### config.mk
export PLATFORM = asap7
export DESIGN_NAME = riscv_main_decoder_flat
export DESIGN_NICKNAME = d
export VERILOG_FILES = /design/src/rtl/riscv_ctrl_pkg.sv /design/src/rtl/riscv_main_decoder_if.sv /design/src/rtl/riscv_main_decoder_main_dec_lut.sv /design/src/rtl/riscv_main_decoder.sv /design/src/flat_wrapper.sv
export SDC_FILE = /design/constraint.sdc
export NUM_CORES = 1
export LEC_CHECK = 0
export ABC_AREA = 1
export BUFFER_PORTS_ARGS = -buffer_cell BUFx2_ASAP7_75t_R
export CAP_MARGIN = 20
export CORE_UTILIZATION = 35
export CORNER = TC
export CTS_CLUSTER_SIZE = 10
export DETAILED_ROUTE_END_ITERATION = 8
export GPL_ROUTABILITY_DRIVEN = 1
export SLEW_MARGIN = 15
export SYNTH_ARGS = -nofsm -noshare
export SYNTH_HDL_FRONTEND = slang
export SYNTH_SLANG_ARGS = --single-unit
### constraint.sdc
# times in ps, capacitances in fF
create_clock -name clk -period 125 [get_ports clk]
set_clock_uncertainty 15 [all_clocks]
set_input_delay 12.5 -clock clk [delete_from_list [all_inputs] [get_ports clk]]
set_output_delay 12.5 -clock clk [all_outputs]
set_load 0.5 [all_outputs]
### src/rtl/riscv_ctrl_pkg.sv
// Shared control encodings for the RV32I main decoder: opcodes, immediate
// formats, ALU operation classes and the packed control word.
package riscv_ctrl_pkg;

  localparam logic [6:0] OP_LOAD   = 7'b0000011;
  localparam logic [6:0] OP_STORE  = 7'b0100011;
  localparam logic [6:0] OP_RTYPE  = 7'b0110011;
  localparam logic [6:0] OP_BRANCH = 7'b1100011;
  localparam logic [6:0] OP_ITYPE  = 7'b0010011;

  localparam logic [1:0] IMM_I = 2'b00;
  localparam logic [1:0] IMM_S = 2'b01;
  localparam logic [1:0] IMM_B = 2'b10;

  localparam logic [1:0] ALUOP_ADD   = 2'b00;
  localparam logic [1:0] ALUOP_SUB   = 2'b01;
  localparam logic [1:0] ALUOP_FUNCT = 2'b10;

  typedef struct packed {
    logic       reg_write;
    logic [1:0] imm_src;
    logic       alu_src;
    logic       mem_write;
    logic       result_src;
    logic       branch;
    logic [1:0] alu_op;
  } ctrl_word_t;

endpackage

### src/rtl/riscv_main_decoder_if.sv
// Opcode-in / control-word-out bundle for the main decoder.
// master = instruction source (drives Op/OpValid), slave = decoder.
interface riscv_main_decoder_if;
  logic [6:0] Op;
  logic       OpValid;
  logic       RegWrite;
  logic [1:0] ImmSrc;
  logic       ALUSrc;
  logic       MemWrite;
  logic       ResultSrc;
  logic       Branch;
  logic [1:0] ALUOp;
  logic       CtrlValid;
  logic       IllegalOp;

  modport master (
    output Op, OpValid,
    input  RegWrite, ImmSrc, ALUSrc, MemWrite, ResultSrc, Branch, ALUOp,
           CtrlValid, IllegalOp
  );

  modport slave (
    input  Op, OpValid,
    output RegWrite, ImmSrc, ALUSrc, MemWrite, ResultSrc, Branch, ALUOp,
           CtrlValid, IllegalOp
  );
endinterface

### src/rtl/riscv_main_decoder_main_dec_lut.sv
// Purely combinational opcode -> control word lookup.
// Optional I-type ALU decode enabled by defining MAIN_DEC_ITYPE_EN.
module main_dec_lut
  import riscv_ctrl_pkg::*;
(
  input  logic [6:0] op,
  output ctrl_word_t ctrl,
  output logic       illegal
);

  // Decode table; unlisted opcodes (and, in simulation, X/Z opcodes, which
  // match no case item) fall to default with an all-zero word.
  always_comb begin
    ctrl    = '0;
    illegal = 1'b0;
    case (op)
      OP_LOAD: begin
        ctrl.reg_write  = 1'b1;
        ctrl.imm_src    = IMM_I;
        ctrl.alu_src    = 1'b1;
        ctrl.result_src = 1'b1;
        ctrl.alu_op     = ALUOP_ADD;
      end
      OP_STORE: begin
        ctrl.imm_src   = IMM_S;
        ctrl.alu_src   = 1'b1;
        ctrl.mem_write = 1'b1;
        ctrl.alu_op    = ALUOP_ADD;
      end
      OP_RTYPE: begin
        ctrl.reg_write = 1'b1;
        ctrl.alu_op    = ALUOP_FUNCT;
      end
      OP_BRANCH: begin
        ctrl.imm_src = IMM_B;
        ctrl.branch  = 1'b1;
        ctrl.alu_op  = ALUOP_SUB;
      end
`ifdef MAIN_DEC_ITYPE_EN
      OP_ITYPE: begin
        ctrl.reg_write = 1'b1;
        ctrl.imm_src   = IMM_I;
        ctrl.alu_src   = 1'b1;
        ctrl.alu_op    = ALUOP_FUNCT;
      end
`endif
      default: begin
        ctrl    = '0;
        illegal = 1'b1;
      end
    endcase
  end

endmodule

### src/rtl/riscv_main_decoder.sv
// RV32I main control decoder: combinational lookup, OpValid gating, then one
// register stage so the control word lines up with the pipelined fetch.
// Optional feature macro: MAIN_DEC_ITYPE_EN (I-type ALU opcode decode).
module riscv_main_decoder
  import riscv_ctrl_pkg::*;
(
  input  logic                 clk,
  input  logic                 rst,
  riscv_main_decoder_if.slave  bus
);

  ctrl_word_t lut_ctrl;
  logic       lut_illegal;

  ctrl_word_t ctrl_d, ctrl_q;
  logic       valid_d, valid_q;
  logic       illegal_d, illegal_q;

  main_dec_lut u_lut (
    .op      (bus.Op),
    .ctrl    (lut_ctrl),
    .illegal (lut_illegal)
  );

  // Bubbles (OpValid=0) become an all-zero word that cannot write state.
  always_comb begin
    ctrl_d    = '0;
    illegal_d = 1'b0;
    valid_d   = bus.OpValid;
    if (bus.OpValid) begin
      ctrl_d    = lut_ctrl;
      illegal_d = lut_illegal;
    end
  end

  // Output register; reset clears the whole word, discarding anything in flight.
  always_ff @(posedge clk) begin
    if (rst) begin
      ctrl_q    <= '0;
      valid_q   <= 1'b0;
      illegal_q <= 1'b0;
    end else begin
      ctrl_q    <= ctrl_d;
      valid_q   <= valid_d;
      illegal_q <= illegal_d;
    end
  end

  assign bus.RegWrite  = ctrl_q.reg_write;
  assign bus.ImmSrc    = ctrl_q.imm_src;
  assign bus.ALUSrc    = ctrl_q.alu_src;
  assign bus.MemWrite  = ctrl_q.mem_write;
  assign bus.ResultSrc = ctrl_q.result_src;
  assign bus.Branch    = ctrl_q.branch;
  assign bus.ALUOp     = ctrl_q.alu_op;
  assign bus.CtrlValid = valid_q;
  assign bus.IllegalOp = illegal_q;

endmodule

### src/flat_wrapper.sv
// flat-port wrapper written by rule: the top's interface ports become plain ports
module riscv_main_decoder_flat import riscv_ctrl_pkg::*;
  (clk, rst, bus_Op, bus_OpValid, bus_RegWrite, bus_ImmSrc, bus_ALUSrc, bus_MemWrite, bus_ResultSrc, bus_Branch, bus_ALUOp, bus_CtrlValid, bus_IllegalOp);
  riscv_main_decoder_if bus_i ();
  input  logic clk;
  input  logic rst;
  input wire logic [$bits(bus_i.Op)-1:0] bus_Op;
  input wire logic [$bits(bus_i.OpValid)-1:0] bus_OpValid;
  output wire logic [$bits(bus_i.RegWrite)-1:0] bus_RegWrite;
  output wire logic [$bits(bus_i.ImmSrc)-1:0] bus_ImmSrc;
  output wire logic [$bits(bus_i.ALUSrc)-1:0] bus_ALUSrc;
  output wire logic [$bits(bus_i.MemWrite)-1:0] bus_MemWrite;
  output wire logic [$bits(bus_i.ResultSrc)-1:0] bus_ResultSrc;
  output wire logic [$bits(bus_i.Branch)-1:0] bus_Branch;
  output wire logic [$bits(bus_i.ALUOp)-1:0] bus_ALUOp;
  output wire logic [$bits(bus_i.CtrlValid)-1:0] bus_CtrlValid;
  output wire logic [$bits(bus_i.IllegalOp)-1:0] bus_IllegalOp;
  assign bus_i.Op = bus_Op;
  assign bus_i.OpValid = bus_OpValid;
  assign bus_RegWrite = bus_i.RegWrite;
  assign bus_ImmSrc = bus_i.ImmSrc;
  assign bus_ALUSrc = bus_i.ALUSrc;
  assign bus_MemWrite = bus_i.MemWrite;
  assign bus_ResultSrc = bus_i.ResultSrc;
  assign bus_Branch = bus_i.Branch;
  assign bus_ALUOp = bus_i.ALUOp;
  assign bus_CtrlValid = bus_i.CtrlValid;
  assign bus_IllegalOp = bus_i.IllegalOp;
  riscv_main_decoder u_core (.clk(clk), .rst(rst), .bus(bus_i));
endmodule
==> impl.org, run 1 <==
** Detailed routing
- M4 wire length :: 19 µm
- After detailed routing, the number of vias per cell comes to 3.785.
- Number of DRC violations after detailed routing :: 0
- DRT antenna net count :: 0
- First-pass DRT Iterations :: 2
- In the detailed route, the total length drawn on M3 is about 36 µm.
- In this run, the number of DRC markers left after iteration 0 of detailed routing was 2.
- Dividing the detail-routed wire length by the instance count gives roughly 0.75 µm.
- DRT Wirelength :: approximately 91 µm
- For this block, wires on M2 add up to 28 µm.
- Vias after detailed routing :: 458

** Run
- The tool flagged a number of max-cap violations equal to 0.

** Power and ir drop
- Peak supply drop :: roughly 5000 µV
- Power spread over the standard cell area amounts to about 18000 mW/mm².
- Total power for the finished layout comes to between 0.2 and 0.25 mW.
- In this run switching power makes up between 20% and 30% of total power.
- The clock network burns 31.8% of the power.
- Summed over all cells, the static leakage comes to between 9 and 10 nW.
- Internal Dissipation :: about 0.15 mW
- In this run the power spent charging and discharging nets is ~0.05 mW.
- Part of the power in combinational logic :: 16.0%
- Sequential Power Share :: ~52%

** Final layout
- Number of fill cells in the layout :: 130
- Summing all flip-flop and latch instances after layout gives between 3 and 4 µm².
- The area growth from synthesis to layout is 45.53%.
- Ratio of cells with drive above 1 in the final layout :: approximately three fifths
- In the final layout, the multi-input gates occupy roughly 3.4 µm².
- Fin nets :: 98
- With fillers left out, the area of the finished cells amounts to 11.14 µm².
- Non-filler instance count after layout :: roughly 120
- N_diodes :: 0
- Final design utilization :: between 50% and 60%

** Worst setup path
- CP arrival :: about 120 ps
- Count of buffering cells on the critical path with inverters included :: 2
- By startpoint and endpoint, the worst setup path is classified as reg -> out.
- CP max-delay cell :: DFFHQNx1
- On the critical path the largest part of the delay comes from flip-flops.
- Worst setup startpoint :: u_core.bus.ALUOp[1]
- Crit-path max cell delay :: 52 ps
- The critical path goes through INVx1 > BUFx3.
- The worst setup path is captured at an output port.
- For the worst setup path, the data required time is just under 100 ps.
- CP max FO :: 1
- STA classifies the critical path startpoint as a flip-flop.

** STA
- Setup violations remaining at the end of the flow were counted as 11.
- Post-layout minimum cycle time :: between 100 and 150 ps
- Final critical-path share of the clock period :: 116.0%
- Based on the critical path, the design can be clocked at up to 6899 MHz.
- For the pin with the worst max-slew slack, the measured transition is about 47 ps.
- The worst pin sits at a relative slew slack of between 80% and 90%.
- Setup repair after global routing could not meet its margin everywhere.
- Min Hold Slack :: about 2.4 ps
- After routing, the total negative slack on setup checks comes to -203.9 ps.
- Final Hold Violating Endpoints :: 0
- Max Transition Viols Final :: 0
- Once routing completed, OpenROAD measured the worst setup slack at -19.95 ps.

** Placement
- Routability-driven placement congestion ratio :: ~0.46
- Cell Area, Placed :: ~11 µm²
- Number of I/O port buffers :: 20
- Before CTS, the worst setup slack after placement is -23.91 ps.
- Post-placement cell count :: 117
- Once detailed placement completed, the half-perimeter wirelength came to between 80 and 90 µm.

** Yosys
- When the netlist entered floorplanning its net count stood at 67.
- Ranked by instance count, the synthesized netlist is headed by INVx1 (15), DFFHQNx1 (11), AND3x2 (6), NOR2x2 (5).
- Sequential elements use a little over two fifths of the synthesized area.
- Yosys instantiated no cell more often than INVx1.
- In the synthesized netlist the dominant register cell turns out to be DFFHQNx1.
- Avg Synthesized Cell Area :: about 0.13 µm²
- Cell area after synthesis :: roughly 7.7 µm²
- Count of yosys warnings during synthesis :: 1
- Number of standard cells after synthesis :: between 50 and 60
- Post-synthesis cell type count :: 15
- Summed over all instances, the cell type with the most area after synthesis is DFFHQNx1.
- After synthesis, the largest area contributor takes up 41.90% of total cell area.
- Count of state elements after synthesis :: 11
- Leading cell types by total area after synthesis :: DFFHQNx1 (42%), NOR2x2 (9.5%), INVx1 (8.6%)
- Counting flops with an async set or reset pin after synthesis yields a share of 0%.

** Floorplanning
- Die boundary height :: between 6 and 7 µm
- Horiz. Die Dim :: around 6.7 µm
- The die covers approximately 45 µm².
- CORE AREA :: 21.32 µm²
- Starting utilization of the core area :: between 30% and 40%
- 21 I/O pins were placed.
- The floorplan has 17 rows.

** Min path
- Hold crit path type :: in -> reg
- Hold Startpoint :: bus_Op[5]
- For hold timing, the worst endpoint is u_core.bus.ImmSrc[0].
- Counting instances, the worst hold path has a depth of 3.

** Run status
- The flow ran to the end, but the final reports show violations.
- Violated checks :: setup timing

** Clock tree
- The tree is rooted in a BUFx2.
- Clock tree synthesis inserted a total of 3 buffers.
- Clock sinks :: 11
- TritonCTS built the clock tree.
- H-tree depth :: 1
- The longest clock path from root to sink contains 2 buffers.
- Total of hold buffers inserted after clock tree synthesis :: 0
- Clock slew seen by the registers of the worst setup and hold paths :: ~20 ps

** GRT
- Total congestion overflow after global routing :: 0
- The first global-routing pass estimated roughly 170 µm of wire.
- GR Util All Layers :: between 3 and 4%
- Largest net degree at the start of global routing :: 10
- The number of global-route vias before repair was 462.
==> area by class of cell <==
cell class / count / share of cell area, %
Clock buffer: 4 / 2.618
Inverter: 21 / 9.293
Multi-Input combinational cell: 25 / 30.63
Sequential cell: 11 / 28.80
Tap cell: 34 / 8.901
Timing Repair Buffer: 26 / 19.76
==> cell usage in the layout (no fill, tap or decap) <==
| cell type | synthesis | final |
|---|---|---|
| AND3x1 | 2 | 2 |
| AND3x2 | 6 | 6 |
| AOI21x1 | 1 | 1 |
| BUFx2 | 0 | 13 |
| BUFx3 | 0 | 16 |
| BUFx6f | 0 | 1 |
| DFFHQNx1 | 11 | 11 |
| INVx1 | 15 | 15 |
| INVx2 | 4 | 4 |
| INVx3 | 2 | 2 |
| NAND2x1 | 1 | 1 |
| NAND2x2 | 4 | 4 |
| NAND3x1 | 1 | 1 |
| NAND3x2 | 2 | 2 |
| NOR2x1 | 1 | 1 |
| NOR2x2 | 5 | 5 |
| NOR3x1 | 1 | 1 |
| OAI21x1 | 1 | 1 |
==> worst min-delay path, cell delays in order <==
cell,delay (ps)
BUFx2,22
AND3x1,21
AND3x2,16
==> how the worst max path moves through the flow <==
stage                         to  slack [ps]  cells past startpoint
2_1_floorplan  u_core.bus.ALUSrc           3                      4
3_3_place_gp   u_core.bus.ALUSrc         -22                      5
3_5_place_dp   u_core.bus.ALUSrc         -24                      5
4_1_cts             bus_ALUOp[1]         -21                      2
5_1_grt             bus_ALUOp[1]         -26                      2
6_report            bus_ALUOp[1]         -20                      2
==> logic make-up after synthesis <==
group | after synthesis | share of synthesized area, %
compound gates | 2 | 3.048
buf+inv | 21 | 13.52
flops | 11 | 41.90
simple gates | 23 | 41.52
==> per-layer routing <==
layer / vias up / global-route usage [%] / part of all wire, %
M1: 221 / - / -
M2: 204 / 5.304 / 31
M3: 26 / 4.907 / 40
M4: 7 / 2.721 / 21
M5: 0 / 2.886 / 6.6
M6: 0 / 0 / 0
M7: - / 0 / 0
==> power by group through the flow <==
stage                     combinational, mW  clock (mW)  sequential (mW)
after CTS                            0.0325      0.0650            0.105
after global routing                 0.0339      0.0701            0.105
after global placement               0.0317           0            0.109
after floorplan                      0.0152           0            0.109
after detailed placement             0.0320           0            0.109
final                                0.0323      0.0642            0.105
==> timing repair <==
item,4_1_cts,5_1_grt
gates cloned,0,0
setup buffers,0,0
endpoints found under the setup margin,11,11
resized for setup,11,0
==> sequential cells by signal, indices dropped and copies added, names as in the netlist <==
name and count:
u_core.bus.ALUOp 2, u_core.bus.ResultSrc 1, u_core.bus.Branch 1, u_core.bus.MemWrite 1, u_core.bus.IllegalOp 1, u_core.bus.ImmSrc 2, u_core.bus.CtrlValid 1, u_core.bus.RegWrite 1
u_core.bus.ALUSrc 1
(Power assumes the default switching activity.)
==> run 2, diff against run 1 <==
--- a/config.mk
+++ b/config.mk
@@ -7,12 +7,13 @@
 export LEC_CHECK = 0
 export ABC_AREA = 1
 export BUFFER_PORTS_ARGS = -buffer_cell BUFx2_ASAP7_75t_R
-export CAP_MARGIN = 20
+export CAP_MARGIN = 25
 export CORE_UTILIZATION = 35
 export CORNER = TC
 export CTS_CLUSTER_SIZE = 10
 export DETAILED_ROUTE_END_ITERATION = 8
 export GPL_ROUTABILITY_DRIVEN = 1
+export SKIP_CTS_REPAIR_TIMING = 1
 export SLEW_MARGIN = 15
 export SYNTH_ARGS = -nofsm -noshare
 export SYNTH_HDL_FRONTEND = slang
==> run 2 against run 1 <==
  * The run still ends with setup timing unresolved
  * Final area stayed put
  * Worst setup slack is essentially flat
  * Sequential cell count unchanged
  * Clock-buffer cell count did not move
  * Combinational power hardly changed
  * Critical path depth is the same
  * Wire length is 1.1% lower
  * Maximum frequency hardly changed
  * Non-clock buffer count unchanged
  * Die area unchanged
  * Clock power barely moved
  * First-iteration DRC count stayed put
  * Largest power group unchanged
==> impl.org, run 2 (same netlist as run 1, synthesis figures left out) <==
** Detailed routing
- The routed layout has between 400 and 500 vias.
- The detailed router finished its first iteration with 2 violations.
- The detailed router used layers up to and including M5.
- DRT Wirelength :: approximately 90 µm
- First-pass DRT Iterations :: 2
- In the routed design, unresolved DRC markers number 0.
- Once detail routing completed, the nets flagged for antenna violations numbered 0.
- Avg WL per Cell :: between 0.7 and 0.8 µm
- Detailed routing placed a total of around 35 µm of wire on M3.
- M4 wire length :: 18 µm
- In the final routing, the length of wire on M2 measures about 30 µm.
- In the routed layout, each cell is associated on average with a via count of about 3.7.

** Worst setup path
- Crit-path max cell delay :: about 52 ps
- For the worst setup path, the data arrival time is approximately 120 ps.
- Kind of critical path :: reg -> out
- The slowest stage of the critical path is the DFFHQNx1 cell.
- Data on the critical path is required at its endpoint by a little under 100 ps.
- Of all nets on the critical path, the largest fanout is 1.
- Startpoint types :: flip-flop
- The most critical setup path has its startpoint at u_core.bus.ALUOp[1].
- The signal on the critical path passes through INVx1 > BUFx3.
- STA classifies the critical path endpoint as an output port.

** Placement
- The HPWL after detailed placement is a little under 90 µm.
- At the placement stage, the worst setup path has a slack of -23.91 ps.
- The congestion estimate from routability-driven global placement came to around 0.46.
- Port buffering added 20 buffers.
- Post-placement cell count :: approximately 120

** Floorplanning
- 21 I/O pins were placed.
- The floorplan step set the die height to around 6.7 µm.
- Horiz. Die Dim :: between 6 and 7 µm
- CORE AREA :: ~21 µm²
- Rows :: 17
- The die covers between 40 and 50 µm².
- Starting utilization of the core area :: a little over a third

** Min path
- Number of instances on the worst hold path :: 3
- The min-delay analysis places its worst path in the category in -> reg.
- The worst hold path begins at bus_Op[5].
- The path with the worst hold slack has its endpoint at u_core.bus.ImmSrc[0].

** STA
- After layout, the worst path uses 116.0% of the clock period.
- Max frequency :: around 6900 MHz
- The final hold violation count is 0.
- RSZ-0062 raised after global routing :: yes
- Slew @ Worst Pin :: around 46 ps
- Slew margin rel. :: 85.53%
- Final setup violation count :: 11
- The final count of pins violating max slew is 0.
- The routed design could run at a clock period as short as between 100 and 150 ps.
- Worst path setup slack after routing :: -19.96 ps

** GRT
- Largest net degree at the start of global routing :: 10
- Total congestion overflow after global routing :: 0
- The number of global-route vias before repair was ~450.
- Wire length of the first global-routing pass :: ~170 µm
- Global routing used around 3.1% of the available tracks.

** Final layout
- The layout has 130 filler cells.
- From synthesis to final layout, the design area changed by 45.53%.
- Ratio of cells with drive above 1 in the final layout :: roughly three fifths
- N_diodes :: 0
- Leaving out fill and tap cells, the most frequent cells in the layout are BUFx3 (16), INVx1 (15), BUFx2 (13).
- Leaving out fill and tap cells, the most frequent cell in the layout is BUFx3.
- After the last flow step, the layout net total stands at 98.
- The finished layout holds around 120 standard cells, fillers aside.

** Power and ir drop
- Internal Dissipation :: approximately 0.15 mW
- Sequential cells account for between 50 and 60% of the total power.
- In this run the static leakage power is around 9.8 nW.
- Power per cell area :: 18100 mW/mm²
- In this run the power spent charging and discharging nets is 0.05021 mW.
- Clock group share of total power :: between 30% and 40%
- Peak supply drop :: about 5100 µV
- Part of the power in combinational logic :: 15.9%
- After layout, the design draws a total of a little over 0.2 mW.
- In this run switching power makes up about a quarter of total power.

** Run status
- Violated checks :: setup timing
- Outcome :: finished with violations

** Clock tree
- Buffers inserted during clock tree synthesis total 3.
- H-tree depth :: 1
- TritonCTS clock tree :: done
- Clock slew seen by the registers of the worst setup and hold paths :: 20 ps
- Clock Tree Buf Depth :: 2
- Cell at the root of the clock tree :: BUFx2
- Clock sinks :: 11

** Run
- Number of maximum-capacitance violations :: 0
## run 2: cell counts in the layout (fill, tap and decap cells not counted)
No cell type changed its count.
## run 2: layout make-up
class	instances	area [µm²]	area share, %
flip-flops and latches	11	3.208	28.80
clock buffers	4	0.2916	2.618
well taps	34	0.9914	8.901
repair buffers	26	2.202	19.76
multi-input cells	25	3.412	30.63
inverters	21	1.035	9.293
## run 2: critical path: cells and delay by family (launching register included)
family,cells,cell delay (ps)
buffers and inverters,2,26
DFF,1,52
## run 2: metal layers
metal  vias to the layer above  track usage, %
M4                           7           2.624
M2                         199           5.739
M6                           0               0
M1                         221               -
M3                          26           4.684
M7                           -               0
M5                           0           2.687
## run 2: per-stage QoR
| stage | instance area (µm²) | utilization, % | hold slack, ps | TNS [ps] |
|---|---|---|---|---|
| floorplan | 7.655 | - | 5.646 | 0 |
| global placement | 10.69 | 50.14 | 46.57 | -193.7 |
| detailed placement | 10.69 | 50.14 | 46.66 | -206.7 |
| CTS | 10.98 | 51.50 | 1.762 | -222.4 |
| global route | 11.14 | 52.26 | 0.7295 | -264.6 |
| finish | 11.14 | 52.26 | 2.011 | -204.2 |
## run 2: worst max-delay path by stage
| stage | slack, ps | depth (start not counted) | to |
|---|---|---|---|
| 3_3_place_gp | -22 | 5 | u_core.bus.ALUSrc |
| 2_1_floorplan | 3 | 4 | u_core.bus.ALUSrc |
| 5_1_grt | -26 | 2 | bus_ALUOp[1] |
| 6_report | -20 | 2 | bus_ALUOp[1] |
| 4_1_cts | -22 | 2 | bus_ALUOp[1] |
| 3_5_place_dp | -24 | 5 | u_core.bus.ALUSrc |
## run 2: power by group through the flow
stage,logic (mW),registers [mW],clock network (mW)
6_report,0.0322,0.105,0.0642
3_5_place_dp,0.0320,0.109,0
2_1_floorplan,0.0152,0.109,0
4_1_cts,0.0320,0.105,0.0650
5_1_grt,0.0339,0.105,0.0701
3_3_place_gp,0.0317,0.109,0
==> run 3, diff against run 2 <==
--- a/config.mk
+++ b/config.mk
@@ -8,11 +8,15 @@
 export ABC_AREA = 1
 export BUFFER_PORTS_ARGS = -buffer_cell BUFx2_ASAP7_75t_R
 export CAP_MARGIN = 25
-export CORE_UTILIZATION = 35
+export CELL_PAD_IN_SITES_DETAIL_PLACEMENT = 2
+export CELL_PAD_IN_SITES_GLOBAL_PLACEMENT = 2
+export CORE_UTILIZATION = 30
 export CORNER = TC
 export CTS_CLUSTER_SIZE = 10
 export DETAILED_ROUTE_END_ITERATION = 8
 export GPL_ROUTABILITY_DRIVEN = 1
+export MAX_ROUTING_LAYER = M5
+export PLACE_DENSITY_LB_ADDON = 0.1
 export SKIP_CTS_REPAIR_TIMING = 1
 export SLEW_MARGIN = 15
 export SYNTH_ARGS = -nofsm -noshare
==> run 3 against run 2 <==
  * The run still ends with setup timing unresolved
  * Sequential power about the same
  * Critical path depth is the same
  * Utilization down 6.7 points
  * First-iteration DRC count grew to 7.5 times the previous value
  * Hold slack improved by 0.87 ps
  * Die area up 12%
  * Power is 0.54% lower
  * Final area is 0.26% lower
  * Largest cell class unchanged
==> impl.org, run 3 (same netlist as run 1, synthesis figures left out) <==
** Floorplanning
- The die is a little over 7 µm wide.
- The region available for standard cell placement spans roughly 24 µm².
- Starting utilization of the core area :: between 30% and 40%
- The die covers between 40 and 50 µm².
- The initialized floorplan defines 18 standard-cell rows.
- Die boundary height :: 7.051 µm
- Top Ports :: 21

** Final layout
- N_diodes :: 0
- Summed area of non-filler cells in the final layout :: 11.11 µm²
- Reg area :: 3.208 µm²
- In the final layout, the multi-input gates occupy around 3.4 µm².
- Highest-count cells in the layout ignoring fill and taps :: INVx1 (15), BUFx2 (15), BUFx3 (15)
- The layout has 180 filler cells.
- The post-route netlist has between 60% and 70% of its cells at a drive strength greater than 1.
- The area growth from synthesis to layout is 45.15%.
- Once layout is complete, the cells apart from fillers number between 100 and 150.
- The final layout contains just under 100 nets.
- Final design utilization :: between 40% and 50%

** STA
- In the final timing run, aggregate negative setup slack is -207.3 ps.
- Final hold analysis gives a worst-case slack of roughly 2.9 ps.
- RSZ-0062 raised after global routing :: yes
- The final critical path takes up 115.5% of the cycle.
- Max Transition Viols Final :: 0
- Measured against its own limit, the worst slew margin works out to a little under nine tenths.
- Final setup violation count :: 11
- Max frequency :: 6924 MHz
- Worst path setup slack after routing :: -19.42 ps
- Post-layout minimum cycle time :: roughly 140 ps
- Final Hold Violating Endpoints :: 0
- Slew @ Worst Pin :: 47.21 ps

** Clock tree
- Clock Tree Buf Depth :: 2
- Clock slew seen by the registers of the worst setup and hold paths :: 19 ps
- Cell at the root of the clock tree :: BUFx2
- In this run, CTS created clock tree buffers numbering 3.
- TritonCTS built the clock tree.
- H-tree depth :: 1
- Clock sinks :: 11

** Run status
- The checks that failed: setup timing.
- The run finished, with violations left.

** GRT
- The first global-routing pass estimated about 200 µm of wire.
- The number of global-route vias before repair came to 558.
- Total congestion overflow after global routing :: 0
- Largest net degree at the start of global routing :: 10
- GR Util All Layers :: under 10%

** Detailed routing
- After detailed routing, the average wire length per cell comes to about 0.9 µm.
- The final layout contains routed wiring with a total length of between 100 and 150 µm.
- DRT antenna net count :: 0
- Number of DRC violations after detailed routing :: 0
- Via-to-Cell Ratio :: 3.886
- First-pass DRT Iterations :: 2
- Detailed routing inserted a total of about 480 vias.
- The detailed router finished its first iteration with 15 violations.

** Worst setup path
- Nature of the critical path endpoint :: output port
- CP max-delay cell :: DFFHQNx1
- Cells along the critical path :: INVx1 > BUFx3
- For this run, the slowest stage of the critical path takes between 50 and 60 ps.
- Along the worst path, the maximum fanout reaches 1.
- For the worst setup path, the data required time is 98 ps.
- Count of buffering cells on the critical path with inverters included :: 2
- Kind of critical path :: reg -> out
- Top delay family on crit path :: flip-flops
- Startpoint types :: flip-flop
- CP arrival :: roughly 120 ps

** Placement
- HPWL after DPL :: 103.8 µm
- Worst slack at placement :: -24.29 ps
- Routability-driven placement congestion ratio :: 0.4811
- Number of I/O port buffers :: 20
- Once placement completed, the tool counted placed cells totaling 117.
- Once placement finished, the instance area stood at approximately 11 µm².

** Power and ir drop
- Power per cell area :: about 18000 mW/mm²
- Peak supply drop :: 7260 µV
- Post-layout power :: approximately 0.2 mW
- Static leakage :: just under 10 nW

** Run
- Number of maximum-capacitance violations :: 0

** Min path
- Hold crit path type :: in -> reg
-- run 3: cell count changes in the layout (fill, tap and decap cells not counted) --
cell    previous run  this run
BUFx2             13        15
BUFx3             16        15
BUFx6f             1         0
-- run 3: worst paths after layout --
kind | to | start | cells past startpoint
worst max-delay path | bus_ImmSrc[0] | u_core.bus.ImmSrc[0] | 2
worst min-delay path | u_core.bus.ALUSrc | bus_Op[4] | 3
-- run 3: layer usage --
layer	vias to the layer above	track usage, %	wire length (µm)
M3	23	5.548	46
M6	0	-	0
M5	0	2.986	9
M2	224	6.607	44
M7	-	-	0
M1	222	-	-
M4	9	0.8347	7
-- run 3: area by class of cell --
type	count	share of cell area, %
Multi-Input combinational cell	25	30.71
Inverter	21	9.318
Timing Repair Buffer	26	19.03
Clock buffer	4	2.625
Tap cell	36	9.449
Sequential cell	11	28.87
-- run 3: power breakdown --
| part | internal [mW] | total [mW] | switching [mW] |
|---|---|---|---|
| Clock | 0.0324 | 0.0639 | 0.0315 |
| Combinational | 0.0133 | 0.0314 | 0.0181 |
| Sequential | 0.105 | 0.105 | 0.000334 |
